`src/rtl/vend_pkg.sv`:
```
// rtl/vend_pkg.sv - shared vending definitions: feeder states, coin symbols, default size
package vend_pkg;

    localparam int MAX_COINS_DEFAULT = 4;

    localparam logic COIN_SMALL = 1'b0;
    localparam logic COIN_LARGE = 1'b1;

    typedef enum logic [1:0] {
        ST_IDLE = 2'd0,
        ST_SEND = 2'd1,
        ST_WAIT = 2'd2,
        ST_DONE = 2'd3
    } feeder_state_t;

endpackage

```
`src/rtl/coin_feeder.sv`:
```
// rtl/coin_feeder.sv - feeds a latched coin sequence into the recognizer and records the outcome
module coin_feeder
    import vend_pkg::*;
#(
    parameter int MAX_COINS = MAX_COINS_DEFAULT
) (
    input  logic                 clk,
    input  logic                 rst,
    input  logic                 start,
    input  logic [MAX_COINS-1:0] coin_seq,
    input  logic [2:0]           coin_len,
    input  logic                 out,
    input  logic                 rtrn,
    output logic                 x0,
    output logic                 x1,
    output logic                 rec_rst,
    output logic                 busy,
    output logic                 done,
    output logic                 sale,
    output logic                 change,
    output logic                 timeout,
    output logic [2:0]           coins_used
);

    localparam logic [2:0] MAX_LEN = 3'(MAX_COINS);

    feeder_state_t state;
    feeder_state_t state_next;

    // seq_q shifts right once per SEND cycle, so bit 0 is always the symbol being sent
    logic [MAX_COINS-1:0] seq_q;
    logic [2:0]           len_q;
    logic [2:0]           cnt;
    logic [2:0]           len_eff;
    logic                 accept;
    logic                 take_sale;
    logic                 take_timeout;

    // Oversized requests are clamped to the largest sequence we can hold
    always_comb begin
        len_eff = (coin_len > MAX_LEN) ? MAX_LEN : coin_len;
    end

    // State register; reset drops straight to IDLE, which forces every output to its idle value
    always_ff @(posedge clk or negedge rst) begin
        if (!rst) begin
            state <= ST_IDLE;
        end else begin
            state <= state_next;
        end
    end

    // Next-state and output decode; out seen at the end of SEND cycle 0 is stale and ignored
    always_comb begin
        state_next   = state;
        accept       = 1'b0;
        take_sale    = 1'b0;
        take_timeout = 1'b0;
        x0           = 1'b0;
        x1           = 1'b0;
        rec_rst      = 1'b1;
        busy         = 1'b1;
        done         = 1'b0;
        case (state)
            ST_IDLE: begin
                busy = 1'b0;
                if (start && (coin_len != 3'd0)) begin
                    accept     = 1'b1;
                    state_next = ST_SEND;
                end
            end
            ST_SEND: begin
                rec_rst = 1'b0;
                if (cnt == 3'd0) begin
                    x0 = seq_q[0];
                end else begin
                    x1 = seq_q[0];
                end
                if ((cnt != 3'd0) && out) begin
                    take_sale  = 1'b1;
                    state_next = ST_DONE;
                end else if (cnt == (len_q - 3'd1)) begin
                    state_next = ST_WAIT;
                end
            end
            ST_WAIT: begin
                rec_rst = 1'b0;
                if (out) begin
                    take_sale = 1'b1;
                end else begin
                    take_timeout = 1'b1;
                end
                state_next = ST_DONE;
            end
            ST_DONE: begin
                done       = 1'b1;
                state_next = ST_IDLE;
            end
            default: begin
                state_next = ST_IDLE;
            end
        endcase
    end

    // Transaction datapath: latch request, step through symbols, record the result until the next start
    always_ff @(posedge clk or negedge rst) begin
        if (!rst) begin
            seq_q      <= '0;
            len_q      <= 3'd0;
            cnt        <= 3'd0;
            sale       <= 1'b0;
            change     <= 1'b0;
            timeout    <= 1'b0;
            coins_used <= 3'd0;
        end else begin
            if (accept) begin
                seq_q      <= coin_seq;
                len_q      <= len_eff;
                cnt        <= 3'd0;
                sale       <= 1'b0;
                change     <= 1'b0;
                timeout    <= 1'b0;
                coins_used <= 3'd0;
            end else if (state == ST_SEND) begin
                cnt   <= cnt + 3'd1;
                seq_q <= seq_q >> 1;
            end
            if (take_sale) begin
                sale       <= 1'b1;
                change     <= rtrn;
                coins_used <= cnt;
            end
            if (take_timeout) begin
                timeout    <= 1'b1;
                sale       <= 1'b0;
                change     <= 1'b0;
                coins_used <= len_q;
            end
        end
    end

endmodule

```
`config.mk`:
```
export PLATFORM = asap7
export DESIGN_NAME = coin_feeder
export DESIGN_NICKNAME = d
export VERILOG_FILES = /design/src/rtl/vend_pkg.sv /design/src/rtl/coin_feeder.sv
export SDC_FILE = /design/constraint.sdc
export NUM_CORES = 1
export LEC_CHECK = 0
export BUFFER_PORTS_ARGS = -buffer_cell BUFx2_ASAP7_75t_R
export CAP_MARGIN = 20
export CORE_ASPECT_RATIO = 0.7
export CORE_MARGIN = 2.5
export CORE_UTILIZATION = 51
export CORNER = TC
export CTS_BUF_LIST = BUFx4_ASAP7_75t_R
export DETAILED_ROUTE_END_ITERATION = 10
export GPL_TIMING_DRIVEN = 1
export PLACE_DENSITY = 0.79
export SLEW_MARGIN = 30
export SYNTH_ARGS = -nofsm -noshare
export SYNTH_HDL_FRONTEND = slang
export SYNTH_SLANG_ARGS = --single-unit
```
`constraint.sdc`:
```
# times in ps, capacitances in fF
create_clock -name clk -period 200 [get_ports clk]
set_input_delay 10 -clock clk [delete_from_list [all_inputs] [get_ports clk]]
set_output_delay 10 -clock clk [all_outputs]
set_load 1 [all_outputs]
```
==> results of run 1 <==
layout by cell type, fill, tap and decap left out, types with 3 or more instances in the layout:
master and n:
XNOR2x2 3, AO32x1 3, AND2x2 3, AO21x1 10, TIEHIx1 18, BUFx6f 6, AND3x1 8, BUFx3 29
AO222x2 3, BUFx4 3, INVx1 20, DFFASRHQNx1 18, OAI21x1 3, NAND2x2 3, BUFx2 30
routing by layer:
metal  track usage  vias up  part of all wire
M7               0        -                 0
M3          0.0781       77              0.49
M4          0.0144       19             0.098
M6               0        0                 0
M5          0.0181        0             0.069
M1               -      492                 -
M2          0.0803      686              0.34
through the flow:
step | utilization | hold slack [ps] | setup TNS, ps | total power [W] | instances
2_1_floorplan | - | -11.2 | -61.9 | 0.000510 | 120
6_report | 0.813 | 3.60 | -367 | 0.000784 | 217
4_1_cts | 0.782 | 2.79 | -433 | 0.000742 | 212
3_5_place_dp | 0.700 | 23.5 | -161 | 0.000623 | 188
5_1_grt | 0.813 | 2.69 | -503 | 0.000813 | 217
3_3_place_gp | 0.700 | 22.9 | -144 | 0.000618 | 188
report_power, final:
part | leakage (nW) | internal [W] | total (W) | switching, W
sequential | 2.96 | 0.000168 | 0.000193 | 0.0000249
combinational | 14.0 | 0.000300 | 0.000528 | 0.000228
clock | 0.409 | 0.0000285 | 0.0000625 | 0.0000340
worst max path at each step:
stage / start / endpoint / slack (ps) / cells past startpoint
2_1_floorplan: cnt[1]$_DFFE_PN0P_ / coins_used[2]$_DFFE_PN0P_ / -16 / 5
3_3_place_gp: cnt[1]$_DFFE_PN0P_ / state[1]$_DFFE_PN0P_ / -24 / 5
3_5_place_dp: cnt[1]$_DFFE_PN0P_ / state[1]$_DFFE_PN0P_ / -26 / 5
4_1_cts: state[1]$_DFFE_PN0P_ / rec_rst / -31 / 7
5_1_grt: state[1]$_DFFE_PN0P_ / rec_rst / -37 / 7
6_report: state[1]$_DFFE_PN0P_ / rec_rst / -29 / 7
cells by family after synthesis:
| logic type | share of synthesized area |
|---|---|
| AO/OA/AOI/OAI | 0.207 |
| XOR/XNOR | 0.0320 |
| buffers and inverters | 0.102 |
| flip-flops | 0.454 |
| other | 0.00291 |
| AND/OR/NAND/NOR | 0.203 |
cells in the mapped netlist (2+ instances only):
cell / instances
AO32x1: 3
OAI21x1: 3
AND2x2: 4
AO21x1: 10
NOR2x1: 2
OA21x2: 2
AO222x2: 3
INVx1: 21
DFFASRHQNx1: 18
OR3x1: 2
AND3x1: 9
BUFx6f: 3
XNOR2x2: 3
OA211x2: 2
NAND2x1: 5
worst max-delay path: cells and delay by family (launching register included):
family                 cells  cell delay [ps]
buffers and inverters      5               80
flip-flops                 1               68
AND/OR/NAND/NOR            2               19
state kept, by name (all words and copies together), names as in the netlist:
name / count
seq_q: 4
cnt: 3
coins_used: 3
len_q: 3
state: 2
change: 1
sale: 1
timeout: 1
final cells by class:
| class | instances | area, um2 | share of cell area |
|---|---|---|---|
| Clock buffer | 3 | 0.306 | 0.0136 |
| Clock inverter | 1 | 0.0583 | 0.00258 |
| Inverter | 22 | 1.02 | 0.0452 |
| Multi-Input combinational cell | 58 | 7.04 | 0.312 |
| Sequential cell | 18 | 6.82 | 0.302 |
| Tap cell | 32 | 0.933 | 0.0413 |
| Tie cell | 18 | 0.787 | 0.0349 |
| Timing Repair Buffer | 65 | 5.60 | 0.248 |
what timing repair did:
| action | CTS | global route |
|---|---|---|
| pin swaps | 6 | 14 |
| setup buffers | 7 | 5 |
| endpoints found under the setup margin | 20 | 23 |
| hold endpoints to repair | 26 | 0 |
| gates cloned | 0 | 0 |
| resized for setup | 9 | 9 |
| hold buffers | 13 | 0 |
==> summary.md, run 1 <==
The run finished, with violations left. The final reports fail on setup timing. Cell area after technology mapping: 15.0 um2. The signal on the critical path passes through BUFx6f -> INVx4 -> BUFx6f -> NAND2x2 -> NAND2x1 -> INVx1 -> BUFx3. The cell sitting at the root of the clock tree is a BUFx4.

The per-cell routed wire length came out at 1.60 um. The most frequently used flop master after synthesis is DFFASRHQNx1. The register bit count reported by yosys came out at 18.

The kind of critical path was reg2out. Setup repair after global routing could not meet its margin everywhere. The number of H-tree levels was 1; the HPWL after detailed placement was 257 um. Measured along the y axis, the die boundary spans 9.54 um. STA classifies the critical path startpoint as a register. The fraction of synthesized cell area taken by the top area cell type was 0.454; the number of DRC markers after the initial detailed-route iteration was 15. The later pin in the worst-skew pair is clocked with a latency of 51 ps. A synthesized cell averages 0.146 um2. The sequential cell area fraction in the yosys report was 0.454; the total number of yosys warnings was 1. The die covers 110 um2.

The number of hold violations in the final report is 0, and the area growth from synthesis to layout is 50.1%. The net count of the finished layout was 198; the wire length on M3 was 171 um. For this run, design rule violations remaining after detail routing come to 0.

For this run, the top clock speed supported by timing is 4360 MHz. Of all nets on the critical path, the largest fanout is 5. The register clock-pin slew on the reported worst setup and hold paths was 22 ps.

The worst clock skew was 2.88 ps; the leakage power was 17.3 nW. The maximum ir drop on the vdd rail is 0.00901 V, and the routed via count divided by cell count is 5.87. The number of detailed-route iterations in the first pass is 2, and the depth of the most critical reg-to-reg path is 5. The transition at the pin with the smallest max-transition slack came out at 80.1 ps. Critical path's slowest cell: DFFASRHQNx1. The die is 11.5 um wide. The routed layout has 1274 vias. In this run the remaining antenna-violating nets after routing total 0. In this run the critical register-to-register path is launched from state[0]$_DFFE_PN0P_. The worst setup path is captured at an output pin.

The filler cells instantiated in the layout total 126. CTS saw 18 sinks. Clock tree synthesis inserted a total of 3 buffers.

Maximum number of pins on one net before global-route repair: 19. The worst min-delay path startpoint is out. The dominant cell type by area after synthesis was DFFASRHQNx1.

Across all register-to-register paths, the minimum setup slack is -28 ps. The logs give 190 ps for the required time of the worst setup path and 103 for the number of cells produced by synthesis. TritonCTS built the clock tree. The sum of routed wire segments on M2 is 117 um. The routed design uses 34 um of M4 wire. Site row count: 16. Yosys attributes the largest share of cell area to DFFASRHQNx1 45%, INVx1 6.1%, AO21x1 5.8%, AND3x1 5.2%, AO222x2 3.5%. The critical path's most frequent cell is BUFx6f. The run gives 566 um as the global-route wire length before repair.

The worst register-to-register path ends at cnt[2]$_DFFE_PN0P_. Number of global-route vias before repair: 1188. The number of instances on the worst hold path came out at 3. In this run the worst hold path is classified as in2reg.

On the worst path, the slowest cell contributes a delay of 68 ps. Summing all non-filler instances in the final layout gives an area of 22.6 um2. Synthesis instantiated 28 different standard cells from the library.

Number of slew-limit violations in the final report: 0. For hold timing, the worst endpoint is sale$_DFFE_PN0P_. OpenSTA, run right after detailed placement, puts the worst setup slack at -26.4 ps. The congestion estimate from routability-driven global placement came to 0.499.

The final clock period utilization by the worst path was 1.15. For the initial standard-cell utilization of the core, the log shows 0.541. The floorplan step defined a core boundary enclosing 27.8 um2. The arrival time at the worst endpoint is 219 ps, and the fraction of layout cells with a size suffix above 1 is 0.524.

For this design the ratio of total power to cell area is 34700 mW/mm2. Buffers placed on the I/O ports in this run total 22. The count of antenna diodes in the layout was 0; the total grt overflow was 0.

Across the run, the number of max-cap violations was 0. The run gives 19.4 um2 as the cell area after placement. The combined global-route utilization of all metal layers is 0.0392. The remaining max-slew budget at the tightest pin was 0.750. For this design the top-level I/O count stands at 23.

Setup violations remaining at the end of the flow were counted as 22. The final critical path time including I/O delays and setup works out to 229 ps. Fraction of synthesis flops using an asynchronous set or reset pin: 1.00. The tools report the final worst-path setup slack as -29.4 ps. Detailed-route wire length: 347 um. The clock passes through at most 2 buffers.
Power figures use the tool's default switching activity.
==> run 2: changes to the inputs <==
--- a/config.mk
+++ b/config.mk
@@ -5,15 +5,17 @@
 export SDC_FILE = /design/constraint.sdc
 export NUM_CORES = 1
 export LEC_CHECK = 0
+export ABC_AREA = 1
 export BUFFER_PORTS_ARGS = -buffer_cell BUFx2_ASAP7_75t_R
 export CAP_MARGIN = 20
 export CORE_ASPECT_RATIO = 0.7
 export CORE_MARGIN = 2.5
-export CORE_UTILIZATION = 51
+export CORE_UTILIZATION = 52
 export CORNER = TC
 export CTS_BUF_LIST = BUFx4_ASAP7_75t_R
 export DETAILED_ROUTE_END_ITERATION = 10
 export GPL_TIMING_DRIVEN = 1
+export MAX_ROUTING_LAYER = M5
 export PLACE_DENSITY = 0.79
 export SLEW_MARGIN = 30
 export SYNTH_ARGS = -nofsm -noshare
==> run 2 against run 1 <==
Effect of this change: the run still ends with setup timing unresolved; clock-buffer cell count is the same; sequential share of layout area shrank 4.6 points; register-to-register slack lost 15 ps; area after synthesis grew 18%; worst hold slack lost 3.6 ps; sequential cell count is the same; first-iteration DRC count grew 13%; die area grew 8.1%; combinational power grew 33%; critical path depth shrank 1; critical path type unchanged.
==> summary.md, run 2 <==
In the synthesized netlist, the cells that appear most often are 18 x DFFASRHQNx1, 18 x NOR2x1, 18 x OAI21x1. The end-of-flow core utilization is 0.841 (+0.0275), and the delay of the slowest cell on the worst path is 78 ps (+10 ps). The detailed-route wire length is 499 um (+44%), and the clock insertion delay at the later pin of the skew report is 51 ps (about the same). Element type at the critical path start: a register. Count of placed standard cells in the final layout, fillers left out: 254 (+17%). Depth of the most critical reg-to-reg path: 7 (+2). For the HPWL after detailed placement, the log shows 305 um (+18%).

The initial standard-cell utilization of the core was 0.559 (+0.0178); the weighted congestion at the end of routability-driven global placement was 0.551 (+10%). The number of cells produced by synthesis is 128 (+24%), and the per-cell routed wire length is 1.96 um (+23%). The flip-flop count of the largest register, all copies and words added works out to 4 (unchanged). The total power divided by cell area came out at 36800 mW/mm2 (+5.9%). The min-delay analysis places its worst path in the category in2reg. The tools report the number of top-level pins as 23 (unchanged). Sorting the synthesized cells by area gives the leading types as DFFASRHQNx1 38%, OAI21x1 12%, NOR2x1 8.9%, AOI21x1 7.2%, NAND2x1 4.9%.

The worst hold path terminates at len_q[0]$_DFFE_PN0P_. The detailed-route DRC error count was 0 (unchanged); the final hold slack was 0.0522 ps (-3.55 ps). The run gives 0 (unchanged) as the post-route antenna net violation count. The die boundary height came out at 9.89 um (+3.6%).

Startpoint of the worst register-to-register path: state[1]$_DFFE_PN0P_. The required time of the worst setup path was 190 ps (about the same). Number of hold violations in the final report: 0 (unchanged).

The checks that failed: setup timing. The count of endpoints failing setup in the final report is 23 (+4.5%). Worst min-delay path startpoint: coin_len[0].

The full die area is 118 um2 (+8.1%), and the via count of the routed design is 1534 (+20%). For the internal power contribution, the log shows 0.000562 W (+13%). Endpoint of the worst-slack reg-to-reg timing path: seq_q[3]$_DFFE_PN0P_. The buffering stage count on the worst path with inverters included works out to 4 (-1). The area growth from synthesis to layout was 50.3% (about the same). Fraction of synthesis flops using an asynchronous set or reset pin: 1.00 (unchanged). The top cell types in the final layout, fill and taps aside, are 32 x BUFx3, 31 x BUFx2, 18 x OAI21x1, 18 x DFFASRHQNx1, 18 x TIEHIx1.

The routed via count divided by cell count is 6.04 (+2.9%), and the count of clock tree sinks is 18 (unchanged). The cell area after technology mapping is 17.7 um2 (+18%), and the number of slew-limit violations in the final report is 0 (unchanged). The maximum number of pins on one net before global-route repair came out at 19 (unchanged).

The run gives 219 (+16%) as the count of placed standard cells including taps. The register name with the most flops is seq_q. The register clock-pin slew on the reported worst setup and hold paths is 20 ps (about the same), and the fraction of layout cells with a size suffix above 1 is 0.505 (-0.0198).

The tools report the proportion of power drawn by flip-flops and latches as 0.224 (-0.022). The run gives 4030 MHz (-7.6%) as the fmax. By startpoint and endpoint, the worst setup path is classified as reg2out. The run finished, with violations left.

The final non-filler cell area came out at 26.7 um2 (+18%). The worst setup path is captured at an output pin. The fraction of synthesized cell area taken by the top area cell type is 0.385 (-0.0694). The final worst-path setup slack was -48.2 ps (-18.8 ps). Critical path's slowest cell: DFFASRHQNx1.

The dominant cell type by area after synthesis is DFFASRHQNx1. The tools report the arrival time at the worst endpoint as 238 ps (+19 ps). The portion of total power attributed to combinational logic is 0.715 (+0.041), and the total grt overflow is 0 (unchanged). The tools report the number of buffers on the longest clock path as 2 (unchanged). The total number of yosys warnings was 1 (unchanged). The maximum ir drop on the vdd rail was 0.00856 V (-5.0%); the number of CTS-inserted buffers was 3 (unchanged).

Final clock period utilization by the worst path: 1.24 (+0.0940). Multi-input gate area in the final layout: 9.86 um2 (+40%). The tree is rooted in a BUFx4. Fraction of power consumed by the clock network: 0.060 (-0.020). The die boundary width works out to 12.0 um (+4.3%). Net count of the finished layout: 234 (+18%). TritonCTS built the clock tree.

The most critical setup path has its startpoint at state[0]$_DFFE_PN0P_. The run gives 1 (unchanged) as the number of H-tree levels. Most frequently used flop master after synthesis: DFFASRHQNx1. The worst clock skew is 2.55 ps (-0.329 ps). The run gives 0.385 (-0.0694) as the sequential cell area fraction in the yosys report. Walking the worst path, the cells encountered are INVx4 -> NAND2x2 -> INVx5 -> BUFx6f -> AND4x1 -> BUFx3. The maximum fanout encountered on the critical timing path is 3 (-2). The number of buffers inserted by port buffering came out at 22 (unchanged). The cell area after placement came out at 22.5 um2 (+16%). The fill cell total of the finished layout is 121 (-4.0%). Setup repair after global routing could not meet its margin everywhere. For the number of DRC markers after the initial detailed-route iteration, the log shows 17 (+2). The setup slack on the worst flop-to-flop path was -43 ps (-15 ps). The remaining max-slew budget at the tightest pin is 0.751 (+0.00158).

The transition at the pin with the smallest max-transition slack came out at 79.6 ps (-0.507 ps). The number of global-route vias before repair was 1462 (+23%); the net switching power figure was 0.000418 W (+46%). Leakage power: 21.1 nW (+22%).

The site row count is 17 (+1), and the number of instances on the worst hold path is 4 (+1). Most common cell after layout, fill and taps aside: BUFx3. The combined global-route utilization of all metal layers came out at 0.0617 (+0.0225). The register bit count reported by yosys works out to 18 (unchanged).

The global-route wire length before repair is 737 um (+30%). The unique cell type count in the Yosys netlist came out at 25 (-11%). The count of antenna diodes in the layout came out at 0 (unchanged). The final critical path time including I/O delays and setup came out at 248 ps (+18.8 ps). Switching share of power: 0.427 (+0.0599). The tools report the total of max-cap violations as 0 (unchanged). The core box area is 31.7 um2 (+14%), and the average footprint of a synthesized cell is 0.139 um2 (-5.0%). For the number of detailed-route iterations in the first pass, the log shows 2 (unchanged). Grouping stages by cell kind, the critical path spends the most delay in flip-flops. The run gives 6.82 um2 (unchanged) as the sequential cell area.
run 2: routing by layer:
layer  GRT usage  up-vias  wire, um
M3         0.101       95       246
M2        0.0941      850       178
M5        0.0141        0        15
M1             -      570         -
M7             -        -         0
M4        0.0200       19        58
M6             -        0         0
run 2: kinds of logic (layout without fill, tap and decap cells):
family	Yosys count	in the layout	synth area share
flops	18	18	0.385
xor+xnor	6	6	0.0542
simple gates	42	43	0.224
other cells	1	18	0.00247
compound gates	36	36	0.242
buf+inv	25	99	0.0929
run 2: timing repair:
item	in CTS	in global routing
setup buffers	11	6
pin swaps	9	7
cloned	1	0
hold buffers	14	0
gates resized for setup	22	9
endpoints found under the setup margin	21	23
hold endpoints to repair	25	0
run 2: how the worst max path moves through the flow:
| stage | end | slack, ps | depth (start not counted) |
|---|---|---|---|
| after floorplan | change$_DFFE_PN0P_ | -34 | 6 |
| after global placement | seq_q[2]$_DFFE_PN0P_ | -11 | 6 |
| after detailed placement | seq_q[1]$_DFFE_PN0P_ | -15 | 6 |
| after CTS | x0 | -46 | 6 |
| after global routing | x0 | -54 | 6 |
| final | x0 | -48 | 6 |
run 2: worst min-delay path: cells and delay by family:
kind,cells,cell delay (ps)
AND/OR/NAND/NOR,2,33
buffers and inverters,1,17
AO/OA/AOI/OAI,1,7
run 2: per-stage QoR:
| step | worst slack [ps] | setup TNS [ps] | power, W |
|---|---|---|---|
| final | -48.2 | -696 | 0.000980 |
| after global routing | -54.2 | -820 | 0.00101 |
| after CTS | -45.5 | -460 | 0.000910 |
| after detailed placement | -15.5 | -159 | 0.000741 |
| after global placement | -10.9 | -102 | 0.000731 |
| after floorplan | -33.6 | -436 | 0.000589 |
run 2: area by class of cell:
cell class	count	share of cell area
Tap cell	34	0.0372
Multi-Input combinational cell	85	0.370
Timing Repair Buffer	75	0.253
Clock buffer	3	0.0115
Tie cell	18	0.0295
Inverter	21	0.0432
Sequential cell	18	0.256
run 2: power groups by stage:
| stage | sequential, W | clock [W] | combinational (W) |
|---|---|---|---|
| after floorplan | 0.000213 | 0 | 0.000376 |
| after global placement | 0.000219 | 0 | 0.000512 |
| after detailed placement | 0.000220 | 0 | 0.000521 |
| final | 0.000220 | 0.0000591 | 0.000701 |
| after global routing | 0.000223 | 0.0000628 | 0.000726 |
| after CTS | 0.000219 | 0.0000591 | 0.000632 |
==> run 3: changes to the inputs <==
--- a/config.mk
+++ b/config.mk
@@ -8,7 +8,7 @@
 export ABC_AREA = 1
 export BUFFER_PORTS_ARGS = -buffer_cell BUFx2_ASAP7_75t_R
 export CAP_MARGIN = 20
-export CORE_ASPECT_RATIO = 0.7
+export CORE_ASPECT_RATIO = 1.75
 export CORE_MARGIN = 2.5
 export CORE_UTILIZATION = 52
 export CORNER = TC
@@ -16,7 +16,7 @@
 export DETAILED_ROUTE_END_ITERATION = 10
 export GPL_TIMING_DRIVEN = 1
 export MAX_ROUTING_LAYER = M5
-export PLACE_DENSITY = 0.79
+export PLACE_DENSITY = 0.76
 export SLEW_MARGIN = 30
 export SYNTH_ARGS = -nofsm -noshare
 export SYNTH_HDL_FRONTEND = slang
==> run 3 against run 2 <==
Effect of this change: the flow still finishes with violations (setup timing); die area rose by 1.1%; setup slack better by 9.8 ps; final cell count grew 7.5%; register-to-register slack improved by 11 ps; worst hold slack improved by 0.46 ps; clock power rose by 2%; fmax grew 4.1%; power decreased by 5.6%; global-route usage is 0.40 points lower; largest cell class unchanged; largest power group unchanged.
==> summary.md, run 3 (same netlist as run 2, synthesis figures left out) <==
The tools report the net count of the finished layout as 233 (-0.43%). The worst register-to-register path begins at state[0]$_DFFE_PN0P_. The maximum fanout encountered on the critical timing path is 4 (+1), and the post-route antenna net violation count is 0 (unchanged). The tools report the fmax as 4200 MHz (+4.1%). The detailed-route wire length is 446 um (-11%), and the number of H-tree levels is 1 (unchanged). For the maximum ir drop on the vdd rail, the log shows 0.0126 V (+47%). The arrival time at the worst endpoint was 228 ps (-10 ps).

The critical path is of the reg2out type. The logs give 18 (unchanged) for the count of clock tree sinks and 23 (unchanged) for the number of top-level pins. The tools report the portion of total power attributed to combinational logic as 0.709 (-0.006).

The checks that failed: setup timing. Setup repair after global routing could not meet its margin everywhere. Register name with the most flops: seq_q. The number of buffers on the longest clock path is 2 (unchanged), and the switching share of power is 0.426 (about the same). The logs give 20.3 nW (-4.2%) for the leakage power and 0.725 (-0.0261) for the remaining max-slew budget at the tightest pin.

The number of global-route vias before repair is 1414 (-3.3%), and the final worst-path setup slack is -38.4 ps (+9.83 ps). The weighted congestion at the end of routability-driven global placement was 0.547 (-0.74%); the combined global-route utilization of all metal layers was 0.0577 (-0.00398). The tools report the maximum number of pins on one net before global-route repair as 19 (unchanged). The path class of the tightest hold or removal check is in2reg. Leaving out fill and tap cells, the most frequent cells in the layout are 36 x BUFx2, 29 x BUFx3, 18 x OAI21x1, 18 x DFFASRHQNx1, 18 x TIEHIx1.

The via count of the routed design was 1440 (-6.1%). The worst setup path is launched from a register. The kind of end point of the critical path was an output pin. From synthesis to final layout, the design area changed by 50.5%. The total power divided by cell area came out at 34700 mW/mm2 (-5.7%). The logs give 0 (unchanged) for the number of slew-limit violations in the final report and 0.556 (-0.00281) for the initial standard-cell utilization of the core. The number of buffers inserted by port buffering was 22 (unchanged); the site row count was 27 (+10). The total of max-cap violations is 0 (unchanged). The run gives 23 (unchanged) as the count of endpoints failing setup in the final report. The logs give 0.838 (-0.00286) for the end-of-flow core utilization and 0.065 (+0.005) for the fraction of power consumed by the clock network.

The final critical path time including I/O delays and setup works out to 238 ps (-9.83 ps). The die boundary width is 9.42 um (-21%). Global-route wire length before repair: 674 um (-8.5%). The final clock period utilization by the worst path was 1.19 (-0.0491); the routed via count divided by cell count was 5.27 (-13%).

The post-place setup slack came out at -7.69 ps (+7.76 ps). The cell sitting at the root of the clock tree is a BUFx4. The logs give 2 (unchanged) for the number of detailed-route iterations in the first pass and 26.7 um2 (+0.16%) for the final non-filler cell area.

The internal power contribution was 0.000531 W (-5.5%). The flip-flop count of the largest register, all copies and words added was 4 (unchanged); the count of antenna diodes in the layout was 0 (unchanged). The worst clock skew is 2.65 ps (+0.0999 ps). Detailed-route DRC error count: 0 (unchanged). The full die area is 120 um2 (+1.1%). The net switching power figure was 0.000395 W (-5.6%). The run finished, with violations left. The register clock-pin slew on the reported worst setup and hold paths came out at 21 ps (about the same). Leaving out fill and tap cells, the most frequent cell in the layout is BUFx2. The total grt overflow is 0 (unchanged). The proportion of power drawn by flip-flops and latches is 0.226 (+0.002), and the number of DRC markers after the initial detailed-route iteration is 32 (+15). The tools report the cell area after placement as 23.2 um2 (+3.1%). For the HPWL after detailed placement, the log shows 317 um (+4.0%). The clock insertion delay at the later pin of the skew report came out at 52 ps (about the same). The transition at the pin with the smallest max-transition slack was 87.9 ps (+8.35 ps).

The worst min-delay path startpoint was coin_len[0]. The per-cell routed wire length is 1.63 um (-17%), and the number of CTS-inserted buffers is 3 (unchanged). TritonCTS built the clock tree. The number of hold violations in the final report was 0 (unchanged); the die boundary height was 12.7 um (+29%). The tools report the launching instance or port of the critical path as state[0]$_DFFE_PN0P_. The power consumption was 0.000926 W (-5.6%); the final hold slack was 0.510 ps (+0.458 ps).

The logs give 31.9 um2 (+0.51%) for the core box area and 190 ps (about the same) for the required time of the worst setup path. The fraction of layout cells with a size suffix above 1 is 0.489 (-0.0160).
## run 3: what timing repair did
action | 4_1_cts | 5_1_grt
gates cloned | 0 | 1
pin swaps | 5 | 7
hold endpoints to repair | 26 | 0
resized for setup | 12 | 7
setup endpoints to repair | 14 | 23
setup buffers | 12 | 3
hold buffers | 16 | 0
## run 3: power groups by stage
stage	clock network [W]	logic [W]	registers, W
floorplan	0	0.000376	0.000213
global placement	0	0.000527	0.000212
detailed placement	0	0.000534	0.000214
CTS	0.0000600	0.000625	0.000208
global route	0.0000635	0.000685	0.000212
finish	0.0000601	0.000657	0.000209
## run 3: layout make-up
type                    instances  area, um2
repair buffers                 74       6.44
inverters                      21       1.12
multi-input cells              85       9.65
fillers                       139       5.18
tie cells                      18      0.787
clock buffers                   3      0.306
flip-flops and latches         18       6.82
well taps                      54       1.57
## run 3: per-stage QoR
stage                     TNS [ps]  std cells
after floorplan               -436        145
after global placement       -18.0        239
after detailed placement     -46.4        239
after CTS                     -461        270
after global routing          -623        273
final                         -503        273
## run 3: path summary, 6_finish.rpt
| kind | end | cells after the start | slack [ps] |
|---|---|---|---|
| worst max-delay path | x1 | 6 | -38 |
| worst min-delay path | len_q[0]$_DFFE_PN0P_ | 4 | 0.5 |
| worst max register to register | cnt[0]$_DFFE_PN0P_ | 9 | -32 |
| worst min register to register | coins_used[2]$_DFFE_PN0P_ | 1 | 56 |
| max in group asynchronous | coins_used[1]$_DFFE_PN0P_ | 4 | 162 |
| min in group asynchronous | coins_used[0]$_DFFE_PN0P_ | 4 | 10 |
## run 3: layer usage
layer | routed length, um | part of all wire | global-route usage | vias to the layer above
M7 | 0 | 0 | - | -
M6 | 0 | 0 | - | 0
M5 | 11 | 0.025 | 0.0153 | 0
M4 | 43 | 0.096 | 0.0200 | 11
M3 | 254 | 0.57 | 0.101 | 75
M2 | 136 | 0.30 | 0.0764 | 786
M1 | - | - | - | 568
## run 3: worst max-delay path, cell delays in order, from the launching register on
cell         delay (ps)
DFFASRHQNx1          60
BUFx6f               22
INVx4                 8
NAND2x2              18
INVx5                11
OA211x2              36
BUFx3                19
